$ cat config.mk
export PLATFORM = ihp-sg13g2
export DESIGN_NAME = sync_fifo
export DESIGN_NICKNAME = d
export VERILOG_FILES = /design/src/rtl/sync_fifo.sv
export SDC_FILE = /design/constraint.sdc
export NUM_CORES = 1
export LEC_CHECK = 0
export ABC_CLOCK_PERIOD_IN_PS = 1450
export BUFFER_PORTS_ARGS = -buffer_cell sg13g2_buf_2
export CAP_MARGIN = 20
export CORE_MARGIN = 25
export CORE_UTILIZATION = 60
export DETAILED_ROUTE_END_ITERATION = 6
export PLACE_DENSITY = 0.85
export SETUP_SLACK_MARGIN = 0.3
export SLEW_MARGIN = 20
export SYNTH_ARGS = -nofsm -noshare
export SYNTH_HDL_FRONTEND = slang
export SYNTH_SLANG_ARGS = --single-unit
$ cat constraint.sdc
create_clock -name clk -period 1.45 [get_ports clk]
set_clock_uncertainty 0.15 [all_clocks]
set_input_delay 0.0725 -clock clk [delete_from_list [all_inputs] [get_ports clk]]
set_output_delay 0.0725 -clock clk [all_outputs]
set_load 0.01 [all_outputs]
$ cat src/rtl/sync_fifo.sv
// Single-clock synchronous FIFO with registered read data, handshake and occupancy flags.
// Define FIFO_ASSERTIONS_EN to compile the embedded SVA checks and cover points.
module sync_fifo #(
    parameter int FIFO_WIDTH = 16,
    parameter int FIFO_DEPTH = 8
) (
    input  logic                  clk,
    input  logic                  rst,
    input  logic [FIFO_WIDTH-1:0] data_in,
    input  logic                  wr_en,
    input  logic                  rd_en,
    output logic [FIFO_WIDTH-1:0] data_out,
    output logic                  wr_ack,
    output logic                  overflow,
    output logic                  underflow,
    output logic                  full,
    output logic                  almostfull,
    output logic                  empty,
    output logic                  almostempty
);

    localparam int PTR_W = (FIFO_DEPTH > 1) ? $clog2(FIFO_DEPTH) : 1;
    localparam int CNT_W = $clog2(FIFO_DEPTH) + 1;
    localparam logic [PTR_W-1:0] LAST_PTR  = PTR_W'(FIFO_DEPTH - 1);
    localparam logic [CNT_W-1:0] DEPTH_CNT = CNT_W'(FIFO_DEPTH);

    logic [FIFO_WIDTH-1:0] mem [FIFO_DEPTH];
    logic [PTR_W-1:0]      wr_ptr;
    logic [PTR_W-1:0]      rd_ptr;
    logic [CNT_W-1:0]      count;
    logic                  wr_go;
    logic                  rd_go;

    // A write into a full FIFO is refused even when a read frees a slot in the same cycle.
    assign wr_go = wr_en && !full;
    assign rd_go = rd_en && !empty;

    assign full        = (count == DEPTH_CNT);
    assign almostfull  = (count == DEPTH_CNT - 1'b1);
    assign empty       = (count == '0);
    assign almostempty = (count == CNT_W'(1));

    // NOTE: storage is deliberately left out of reset; only pointers and count define validity.
    always_ff @(posedge clk) begin
        if (wr_go) begin
            mem[wr_ptr] <= data_in;
        end
    end

    // NOTE: all state uses non-blocking assignments so every register samples pre-edge values.
    always_ff @(posedge clk or posedge rst) begin
        if (rst) begin
            wr_ptr    <= '0;
            rd_ptr    <= '0;
            count     <= '0;
            data_out  <= '0;
            wr_ack    <= 1'b0;
            overflow  <= 1'b0;
            underflow <= 1'b0;
        end else begin
            wr_ack    <= wr_go;
            overflow  <= wr_en && full;
            underflow <= rd_en && empty;

            if (wr_go) begin
                wr_ptr <= (wr_ptr == LAST_PTR) ? '0 : wr_ptr + 1'b1;
            end
            if (rd_go) begin
                data_out <= mem[rd_ptr];
                rd_ptr   <= (rd_ptr == LAST_PTR) ? '0 : rd_ptr + 1'b1;
            end

            case ({wr_go, rd_go})
                2'b10:   count <= count + 1'b1;
                2'b01:   count <= count - 1'b1;
                default: count <= count;
            endcase
        end
    end

`ifdef FIFO_ASSERTIONS_EN
    a_reset_vals: assert property (@(posedge clk)
        rst |-> (count == '0 && wr_ptr == '0 && rd_ptr == '0 && data_out == '0 &&
                 !wr_ack && !overflow && !underflow))
        else $error("sync_fifo: state not cleared by reset");

    a_wr_ack: assert property (@(posedge clk) disable iff (rst)
        wr_go |=> (wr_ack && !overflow))
        else $error("sync_fifo: accepted write without wr_ack");

    a_overflow: assert property (@(posedge clk) disable iff (rst)
        (wr_en && full) |=> (overflow && !wr_ack))
        else $error("sync_fifo: write into full FIFO not flagged");

    a_no_write: assert property (@(posedge clk) disable iff (rst)
        !wr_en |=> (!wr_ack && !overflow))
        else $error("sync_fifo: write status set without write request");

    a_underflow: assert property (@(posedge clk) disable iff (rst)
        (rd_en && empty) |=> (underflow && $stable(data_out)))
        else $error("sync_fifo: read from empty FIFO not flagged");

    a_no_read: assert property (@(posedge clk) disable iff (rst)
        !rd_en |=> (!underflow && $stable(data_out)))
        else $error("sync_fifo: read status or data changed without read request");

    a_read_ok: assert property (@(posedge clk) disable iff (rst)
        rd_go |=> !underflow)
        else $error("sync_fifo: accepted read flagged as underflow");

    a_flags: assert property (@(posedge clk) disable iff (rst)
        (full == (count == DEPTH_CNT)) && (empty == (count == '0)) &&
        (almostfull == (count == DEPTH_CNT - 1'b1)) && (almostempty == (count == CNT_W'(1))))
        else $error("sync_fifo: flags inconsistent with count");

    a_wr_wrap: assert property (@(posedge clk) disable iff (rst)
        (wr_go && wr_ptr == LAST_PTR) |=> (wr_ptr == '0))
        else $error("sync_fifo: write pointer failed to wrap");

    a_rd_wrap: assert property (@(posedge clk) disable iff (rst)
        (rd_go && rd_ptr == LAST_PTR) |=> (rd_ptr == '0))
        else $error("sync_fifo: read pointer failed to wrap");

    a_count_max: assert property (@(posedge clk) disable iff (rst)
        count <= DEPTH_CNT)
        else $error("sync_fifo: count exceeds depth");

    a_full_both: assert property (@(posedge clk) disable iff (rst)
        (full && wr_en && rd_en) |=> (count == $past(count) - 1'b1))
        else $error("sync_fifo: full with read and write did not decrement");

    c_full:      cover property (@(posedge clk) disable iff (rst) full);
    c_overflow:  cover property (@(posedge clk) disable iff (rst) overflow);
    c_underflow: cover property (@(posedge clk) disable iff (rst) underflow);
    c_wr_wrap:   cover property (@(posedge clk) disable iff (rst) wr_go && wr_ptr == LAST_PTR);
    c_full_both: cover property (@(posedge clk) disable iff (rst) full && wr_en && rd_en);
`else
    // Checks excluded from this build.
`endif

endmodule

After elaboration in Yosys (flattened, before gate mapping)
Memory sizes are Yosys's and may differ from the RTL's. A register that Yosys moved wholly into a read port is not among the register bits.
Cells that the tools add are included.
- memory bits (writable): 128
- memories: 1
- output and inout port bits: 23
- bits of input ports: 20
- logic and storage cells: 31
- register bits after elaboration: 13
- memories (name ; words ; bits a word ; read ports ; clocked after Yosys merged registers in ; wr ports ; RTL line ; text):
    mem ; 8 ; 16 ; 1 ; 1 ; 1 ; 27 ; logic [FIFO_WIDTH-1:0] mem [FIFO_DEPTH];
- add/subtract/negate cells: 4
- eq/ne operators: 7
- muxes and demuxes: 5
- reduce and logical (&&, ||, !) cells: 8
- operators by type and width (kind ; count):
    case mux 4 bit (2 select lines) ; 1
    adder 3 x 1 -> 3 bit, second input constant ; 2
    equality test 3 bit, second input constant ; 2
    2-to-1 mux 3 bit ; 2
    adder 4 x 1 -> 4 bit, second input constant ; 1
    equality test 4 x 1 -> 1 bit, second input constant ; 1
    equality test 4 x 3 -> 1 bit, second input constant ; 1
    equality test 4 bit, second input constant ; 1
    logical AND 1 bit ; 4
    zero test 4 bit ; 1
    subtractor 4 x 1 -> 4 bit, second input constant ; 1
    equality test 2 x 1 -> 1 bit, second input constant ; 1
    equality test 2 bit, second input constant ; 1
    zero test 1 bit ; 2
    2-to-1 mux 1 bit ; 2
    nonzero test 2 bit ; 1

Logic depth before layout (Yosys ltp)
Gate-level depths: netlist of run 1.
- depth in word-level cells: 5
- depth in mapped cells: 9
- mapped depth without buffers: 5

Worst setup path before layout of run 1
OpenSTA, ideal clock, no wires.
- path type: reg-to-reg
- start point: reg count[1]
- end point: mem mem[5][10]
- data required time: 1.178 ns
- clock period less this slack: 1.302 ns
- stages on the path, launching flop included: 10
- path buffers: 4
- setup slack: 0.148 ns
- data arrival time: 1.030 ns
- setup time: 0.122 ns
- cells stage by stage: dfrbpq_1 -> buf_8 -> or2_2 -> o21ai_1 -> buf_4 -> inv_8 -> nand4_1 -> buf_8 -> buf_16 -> mux2_1
- longest elaborated chain between the ends: 5
- ends and longest elaborated chain (element ; RTL line ; text):
    from (decl) ; 30 ; logic [CNT_W-1:0] count;
    from (signal assigned) ; 74 ; 2'b10: count <= count + 1'b1;
    from (signal assigned) ; 75 ; 2'b01: count <= count - 1'b1;
    from (signal assigned) ; 76 ; default: count <= count;
    equality test 4 bit ; 38 ; assign full = (count == DEPTH_CNT);
    zero test 1 bit ; 35 ; assign wr_go = wr_en && !full;
    logical AND 1 bit ; 35 ;
    via wr_go ; 31 ; logic wr_go;
    2-to-1 mux 1 bit ; 45 ; if (wr_go) begin
    2-to-1 mux 1 bit (not written as such) ; 46 ; mem[wr_ptr] <= data_in;
    to (decl) ; 27 ;
The timed path passes the listed nets, and every way through them passes these cells.

==> results.txt, run 1 <==
tap cells -> 0
period utilisation layout -> 99.6%
num ports -> 43
clk sink count -> 157
failing checks -> fanout limit
Fmax -> 692 MHz
Metal3 Wirelength -> 12.4 mm
top cell type's share of synthesized area -> 56.4%
syn avg cell area -> 23.1 um2
1st-pass router iterations -> 5
FF+latch count, synth -> 157
hold crit path type -> flop to flop
Final Hold Fails -> 0
Worst Path Max Fanout -> 8
most frequent cells in the layout -> 153 x dfrbpq_1, 129 x mux2_1, 128 x tiehi, 85 x o21ai_1, 70 x buf_2
Worst slew margin -> 87.8%
post-synth cell types -> 28
actual slew at the worst max-slew pin -> 306 ps
CORE AREA -> 22100 um2
Avg Vias per Cell -> 6.84
Leak -> 470 nW
DRC -> 0
register area share after synthesis -> 56.4%
Worst Setup Start Kind -> flop
max-fanout violation count -> 1
Metal4 WL -> 3.17 mm
CP Class -> flop to flop
Final min period -> 1440 ps
FP Rows -> 39
Iter 0 DRT Violations -> 707
number of setup violations in the final report -> 0
share of layout cells above drive strength 1 -> 23.8%
Synth Flop Type -> dfrbpq_1
unrepaired setup endpoints after global routing -> true
die area -> 40300 um2
total power per unit cell area -> 1190 nW/um2
total track usage -> 9.42%
clock tree buffer depth -> 3
die height -> 201 um
final net count -> 889
YS warnings -> 1
Die Wd -> 201 um
synthesized area -> 13600 um2
grt total ovfl -> 0
Data required, critical path -> 1550 ps
post-synthesis cell count -> 591
Total Wirelength -> 33.2 mm
hpwl dp -> 16.9 mm
CTS buffer count -> 49
DR vias -> 5949
Worst EP arrival -> 1550 ps
antenna violations before repair -> 0
commonest non-fill, non-tap cell in the layout -> dfrbpq_1
Clk Latency, worst-skew pair -> 390 ps
area of the multi-input gates -> 5090 um2
CTS tree -> done
maximum VDD drop -> 0.00922 V
gp weighted congestion -> 0.478
fillers -> 671
Initial Util -> 61.6%
depth of the CTS H-tree -> 5
Syn-to-layout area delta -> 30.5%
max-slew violations -> 0
drt wl/cell -> 38.1 um
number of global-route vias before repair -> 5546
antenna viol nets, final -> 0
IO buf count -> 42
register area -> 7700 um2
Max Cap Viol -> 0
first-pass GRT wire length -> 42.3 mm
Fin Setup TNS -> 0 ps
Total Power -> 21.1 mW
clock root buffer -> buf_8
clock slew seen by the registers of the worst setup and hold paths -> 30 ps
Yosys top cell by area -> dfrbpq_1
critical path endpoint category -> flop
top cells by area, synth -> dfrbpq_1 56%, mux2_1 17%, o21ai_1 5.7%, nand2b_1 4.6%, mux4_1 4.5%
status -> finished, violations left
n_diodes -> 0
WL Metal2 -> 17.5 mm
largest net degree at the start of global routing -> 17
## metal layers
metal	track usage, %	part of all wire, %	up-vias
Metal1	-	-	2621
Metal2	25.5	53	2924
Metal3	13.3	38	398
Metal4	0.277	9.5	6
Metal5	0	0.087	-
## where the power goes
part           total, mW  internal (mW)  switching [mW]
Sequential          9.84           8.82            1.02
Combinational       6.41           3.54            2.88
Clock               4.85           3.28            1.57
Total               21.1           15.6            5.47
## metrics by stage
stage	cell area [um2]	utilization (%)	setup slack (ps)	instances	hold WS [ps]
floorplan	14600	-	171	718	9.22
finish	17800	80.4	5.11	870	132
detailed placement	14600	66.1	-27.7	767	121
global placement	14600	66.1	-8.02	767	108
CTS	17200	77.7	121	860	-186
global route	17800	80.4	-89.6	870	135
## cells in the mapped netlist, types with 6 or more instances
| cell | instances |
|---|---|
| nand2b_1 | 69 |
| xnor2_1 | 8 |
| buf_2 | 13 |
| dfrbpq_1 | 157 |
| buf_8 | 13 |
| mux2_1 | 129 |
| mux4_1 | 16 |
| inv_1 | 7 |
| o21ai_1 | 85 |
| nand2_1 | 22 |
| buf_4 | 6 |
| buf_1 | 28 |
## area by class of cell
type	count	area share [%]
clock buffers	49	8.45
multi-input cells	361	28.6
repair buffers	164	14.0
tie cells	128	5.22
flip-flops and latches	157	43.3
clock inverters	3	0.0917
inverters	8	0.357
## path summary, 6_finish.rpt
path | depth (start not counted) | slack, ps | from | endpoint
worst max-delay path | 6 | 5 | rd_ptr[0]$_DFFE_PP0P_ | data_out[13]$_DFFE_PP0P_
worst min-delay path | 2 | 130 | data_out[11]$_DFFE_PP0P_ | data_out[11]$_DFFE_PP0P_
worst max register to register | 6 | 5 | rd_ptr[0]$_DFFE_PP0P_ | data_out[13]$_DFFE_PP0P_
worst min register to register | 2 | 130 | data_out[11]$_DFFE_PP0P_ | data_out[11]$_DFFE_PP0P_
max in group asynchronous | 4 | 500 | rst | rd_ptr[2]$_DFFE_PP0P_
min in group asynchronous | 3 | 280 | rst | data_out[6]$_DFFE_PP0P_
## worst max-delay path: stages, from the launching register on
cell,delay (ps)
dfrbpq_2,230
buf_1,180
buf_2,180
nand2b_1,110
o21ai_1,120
mux4_1,250
o21ai_1,70
## flip-flops by register name, indices dropped and copies added, names as in the netlist
register and flops:
count 4, mem 128, underflow 1, rd_ptr 3, overflow 1, wr_ptr 3
wr_ack 1, data_out 16
## logic make-up (layout without fill, tap and decap cells)
family	count (synthesis)	after routing	synth area share (%)
flip-flops	157	157	56.4
multiplexers	145	145	21.6
AND/OR/NAND/NOR	118	118	8.04
AO/OA/AOI/OAI	90	90	6.05
buffers and inverters	72	224	6.98
XOR/XNOR	8	8	0.851
other	1	128	0.0532
## timing repair
action                                 4_1_cts  5_1_grt
pin swaps                                    6       10
endpoints found under the hold margin      146        8
setup endpoints to repair                  151      157
gates cloned                                 0        0
gates resized for setup                     93       60
setup buffers                               23        9
hold buffers                                18        1
No activity file was read; power rests on OpenSTA's default activity.
==> inputs of run 2 (changes only) <==
--- a/constraint.sdc
+++ b/constraint.sdc
@@ -3,3 +3,3 @@
 set_input_delay 0.0725 -clock clk [delete_from_list [all_inputs] [get_ports clk]]
 set_output_delay 0.0725 -clock clk [all_outputs]
-set_load 0.01 [all_outputs]
+set_load 0.02 [all_outputs]
==> results.txt, run 2 (synthesis gave the netlist of run 1 again) <==
commonest non-fill, non-tap cell in the layout -> dfrbpq_1
drt wl/cell -> 39.5 um
final net count -> 921
Worst Path Max Fanout -> 7
area of the multi-input gates -> 5090 um2
Data required, critical path -> 1550 ps
Reg2Reg Capture Point -> mem[7][5]$_DFFE_PP_
reg-to-reg slack, setup -> -7 ps
maximum VDD drop -> 0.0111 V
WL Metal2 -> 19.0 mm
reg2reg path depth -> 9
Largest regs -> mem: 128 flops, data_out: 16 flops, count: 4 flops
first-pass GRT wire length -> 44.5 mm
Avg Vias per Cell -> 6.94
Worst Setup SP -> count[2]$_DFFE_PP0P_
total track usage -> 10.1%
CP Depth -> 9
Initial Util -> 61.6%
Finished Layout Cells -> 902
gp weighted congestion -> 0.477
FP Rows -> 39
IO buf count -> 42
Leak -> 433 nW
CP Class -> flop to flop
actual slew at the worst max-slew pin -> 360 ps
tap cells -> 0
hpwl dp -> 16.7 mm
antenna viol nets, final -> 0
Total Wirelength -> 35.6 mm
Final min period -> 1460 ps
die height -> 201 um
depth of the CTS H-tree -> 5
CTS buffer count -> 49
number of global-route vias before repair -> 5699
hold crit path type -> flop to flop
CTS tree -> done
largest register by flop count -> mem
Die Wd -> 201 um
max-slew violations -> 0
clk sink count -> 157
register area -> 7700 um2
Worst EP arrival -> 1560 ps
Metal3 Wirelength -> 12.7 mm
DR vias -> 6260
clock tree buffer depth -> 3
DRC -> 0
1st-pass router iterations -> 5
max layer used -> Metal5
Buf+Inv Stages, Crit Path -> 5
failing checks -> fanout limit, setup timing
dpl cells -> 774
die area -> 40300 um2
CORE AREA -> 22100 um2
Metal4 WL -> 3.83 mm
status -> finished, violations left
Total Power -> 22.9 mW
num ports -> 43
clock root buffer -> buf_8
unrepaired setup endpoints after global routing -> true
share of layout cells above drive strength 1 -> 24.8%
number of setup violations in the final report -> 1
Clk Latency, worst-skew pair -> 390 ps
worst-path cell chain -> or2_2 > o21ai_1 > buf_4 > inv_8 > nand4_1 > buf_4 > buf_8 > buf_16 > mux2_1
max-fanout violation count -> 1
Fmax -> 686 MHz
grt total ovfl -> 0
period utilisation layout -> 100%
Setup WS post-layout -> -7.15 ps
Fin Setup TNS -> -7.15 ps
most frequent CP cell -> buf_4
clock slew seen by the registers of the worst setup and hold paths -> 30 ps
Iter 0 DRT Violations -> 841
critical path endpoint category -> flop
Top delay family on crit path -> buffers and inverters
CP peak stage delay -> 190 ps
largest net degree at the start of global routing -> 17
Syn-to-layout area delta -> 39.9%
Largest register FFs -> 128
Worst Setup Start Kind -> flop
total power per unit cell area -> 1200 nW/um2
crit path capture -> mem[7][5]$_DFFE_PP_
antenna violations before repair -> 0
Worst slew margin -> 85.7%
most frequent cells in the layout -> 153 x dfrbpq_1, 129 x mux2_1, 128 x tiehi, 85 x o21ai_1, 67 x buf_8
Final Hold Fails -> 0
n_diodes -> 0
fillers -> 556
R2R Path Start -> count[2]$_DFFE_PP0P_
slowest cell on the critical path -> dfrbpq_2
Max Cap Viol -> 0
[run 2: repair_timing]
item / 4_1_cts / 5_1_grt
pin swaps: 18 / 22
setup buffers: 38 / 18
resized for setup: 136 / 71
hold endpoints to repair: 139 / 8
hold buffers: 19 / 1
endpoints found under the setup margin: 152 / 157
[run 2: cell type report]
type	instances	area share [%]
Sequential cell	157	40.3
Multi-Input combinational cell	361	26.7
Tie cell	128	4.87
Timing Repair Buffer	196	19.8
Inverter	8	0.361
Clock inverter	3	0.0856
Clock buffer	49	7.88
[run 2: through the flow]
stage                     util [%]  area, um2  hold slack (ps)  setup slack [ps]
final                         86.2      19100              137             -7.15
after detailed placement      66.9      14800              118             -47.1
after CTS                     82.0      18200             -204              83.5
after floorplan                  -      14800             9.11               169
after global placement        66.8      14800              117             -32.3
after global routing          86.2      19100              104             -88.0
[run 2: routing by layer]
layer   up-vias  GRT usage (%)
Metal1     2701              -
Metal5        -              0
Metal3      502           13.2
Metal4       12           1.19
Metal2     3045           27.9
[run 2: worst min path at each step]
stage                             start                        to  depth (start not counted)
4_1_cts                      data_in[4]       mem[6][4]$_DFFE_PP_                          2
5_1_grt                           rd_en       underflow$_DFF_PP0_                          3
2_1_floorplan                     wr_en        overflow$_DFF_PP0_                          2
3_5_place_dp                      wr_en        overflow$_DFF_PP0_                          3
3_3_place_gp                      wr_en        overflow$_DFF_PP0_                          3
6_report       data_out[13]$_DFFE_PP0P_  data_out[13]$_DFFE_PP0P_                          2
[run 2: worst register-to-register path, stage delays in order (launching register included)]
cell	delay, ps
dfrbpq_2	190
or2_2	140
o21ai_1	130
buf_4	160
inv_8	40
nand4_1	50
buf_4	130
buf_8	80
buf_16	70
mux2_1	190
[run 2: where the power goes]
part / switching [mW] / internal (mW)
logic: 3.37 / 4.83
registers: 1.03 / 8.82
clock network: 1.55 / 3.28
total: 5.95 / 16.9
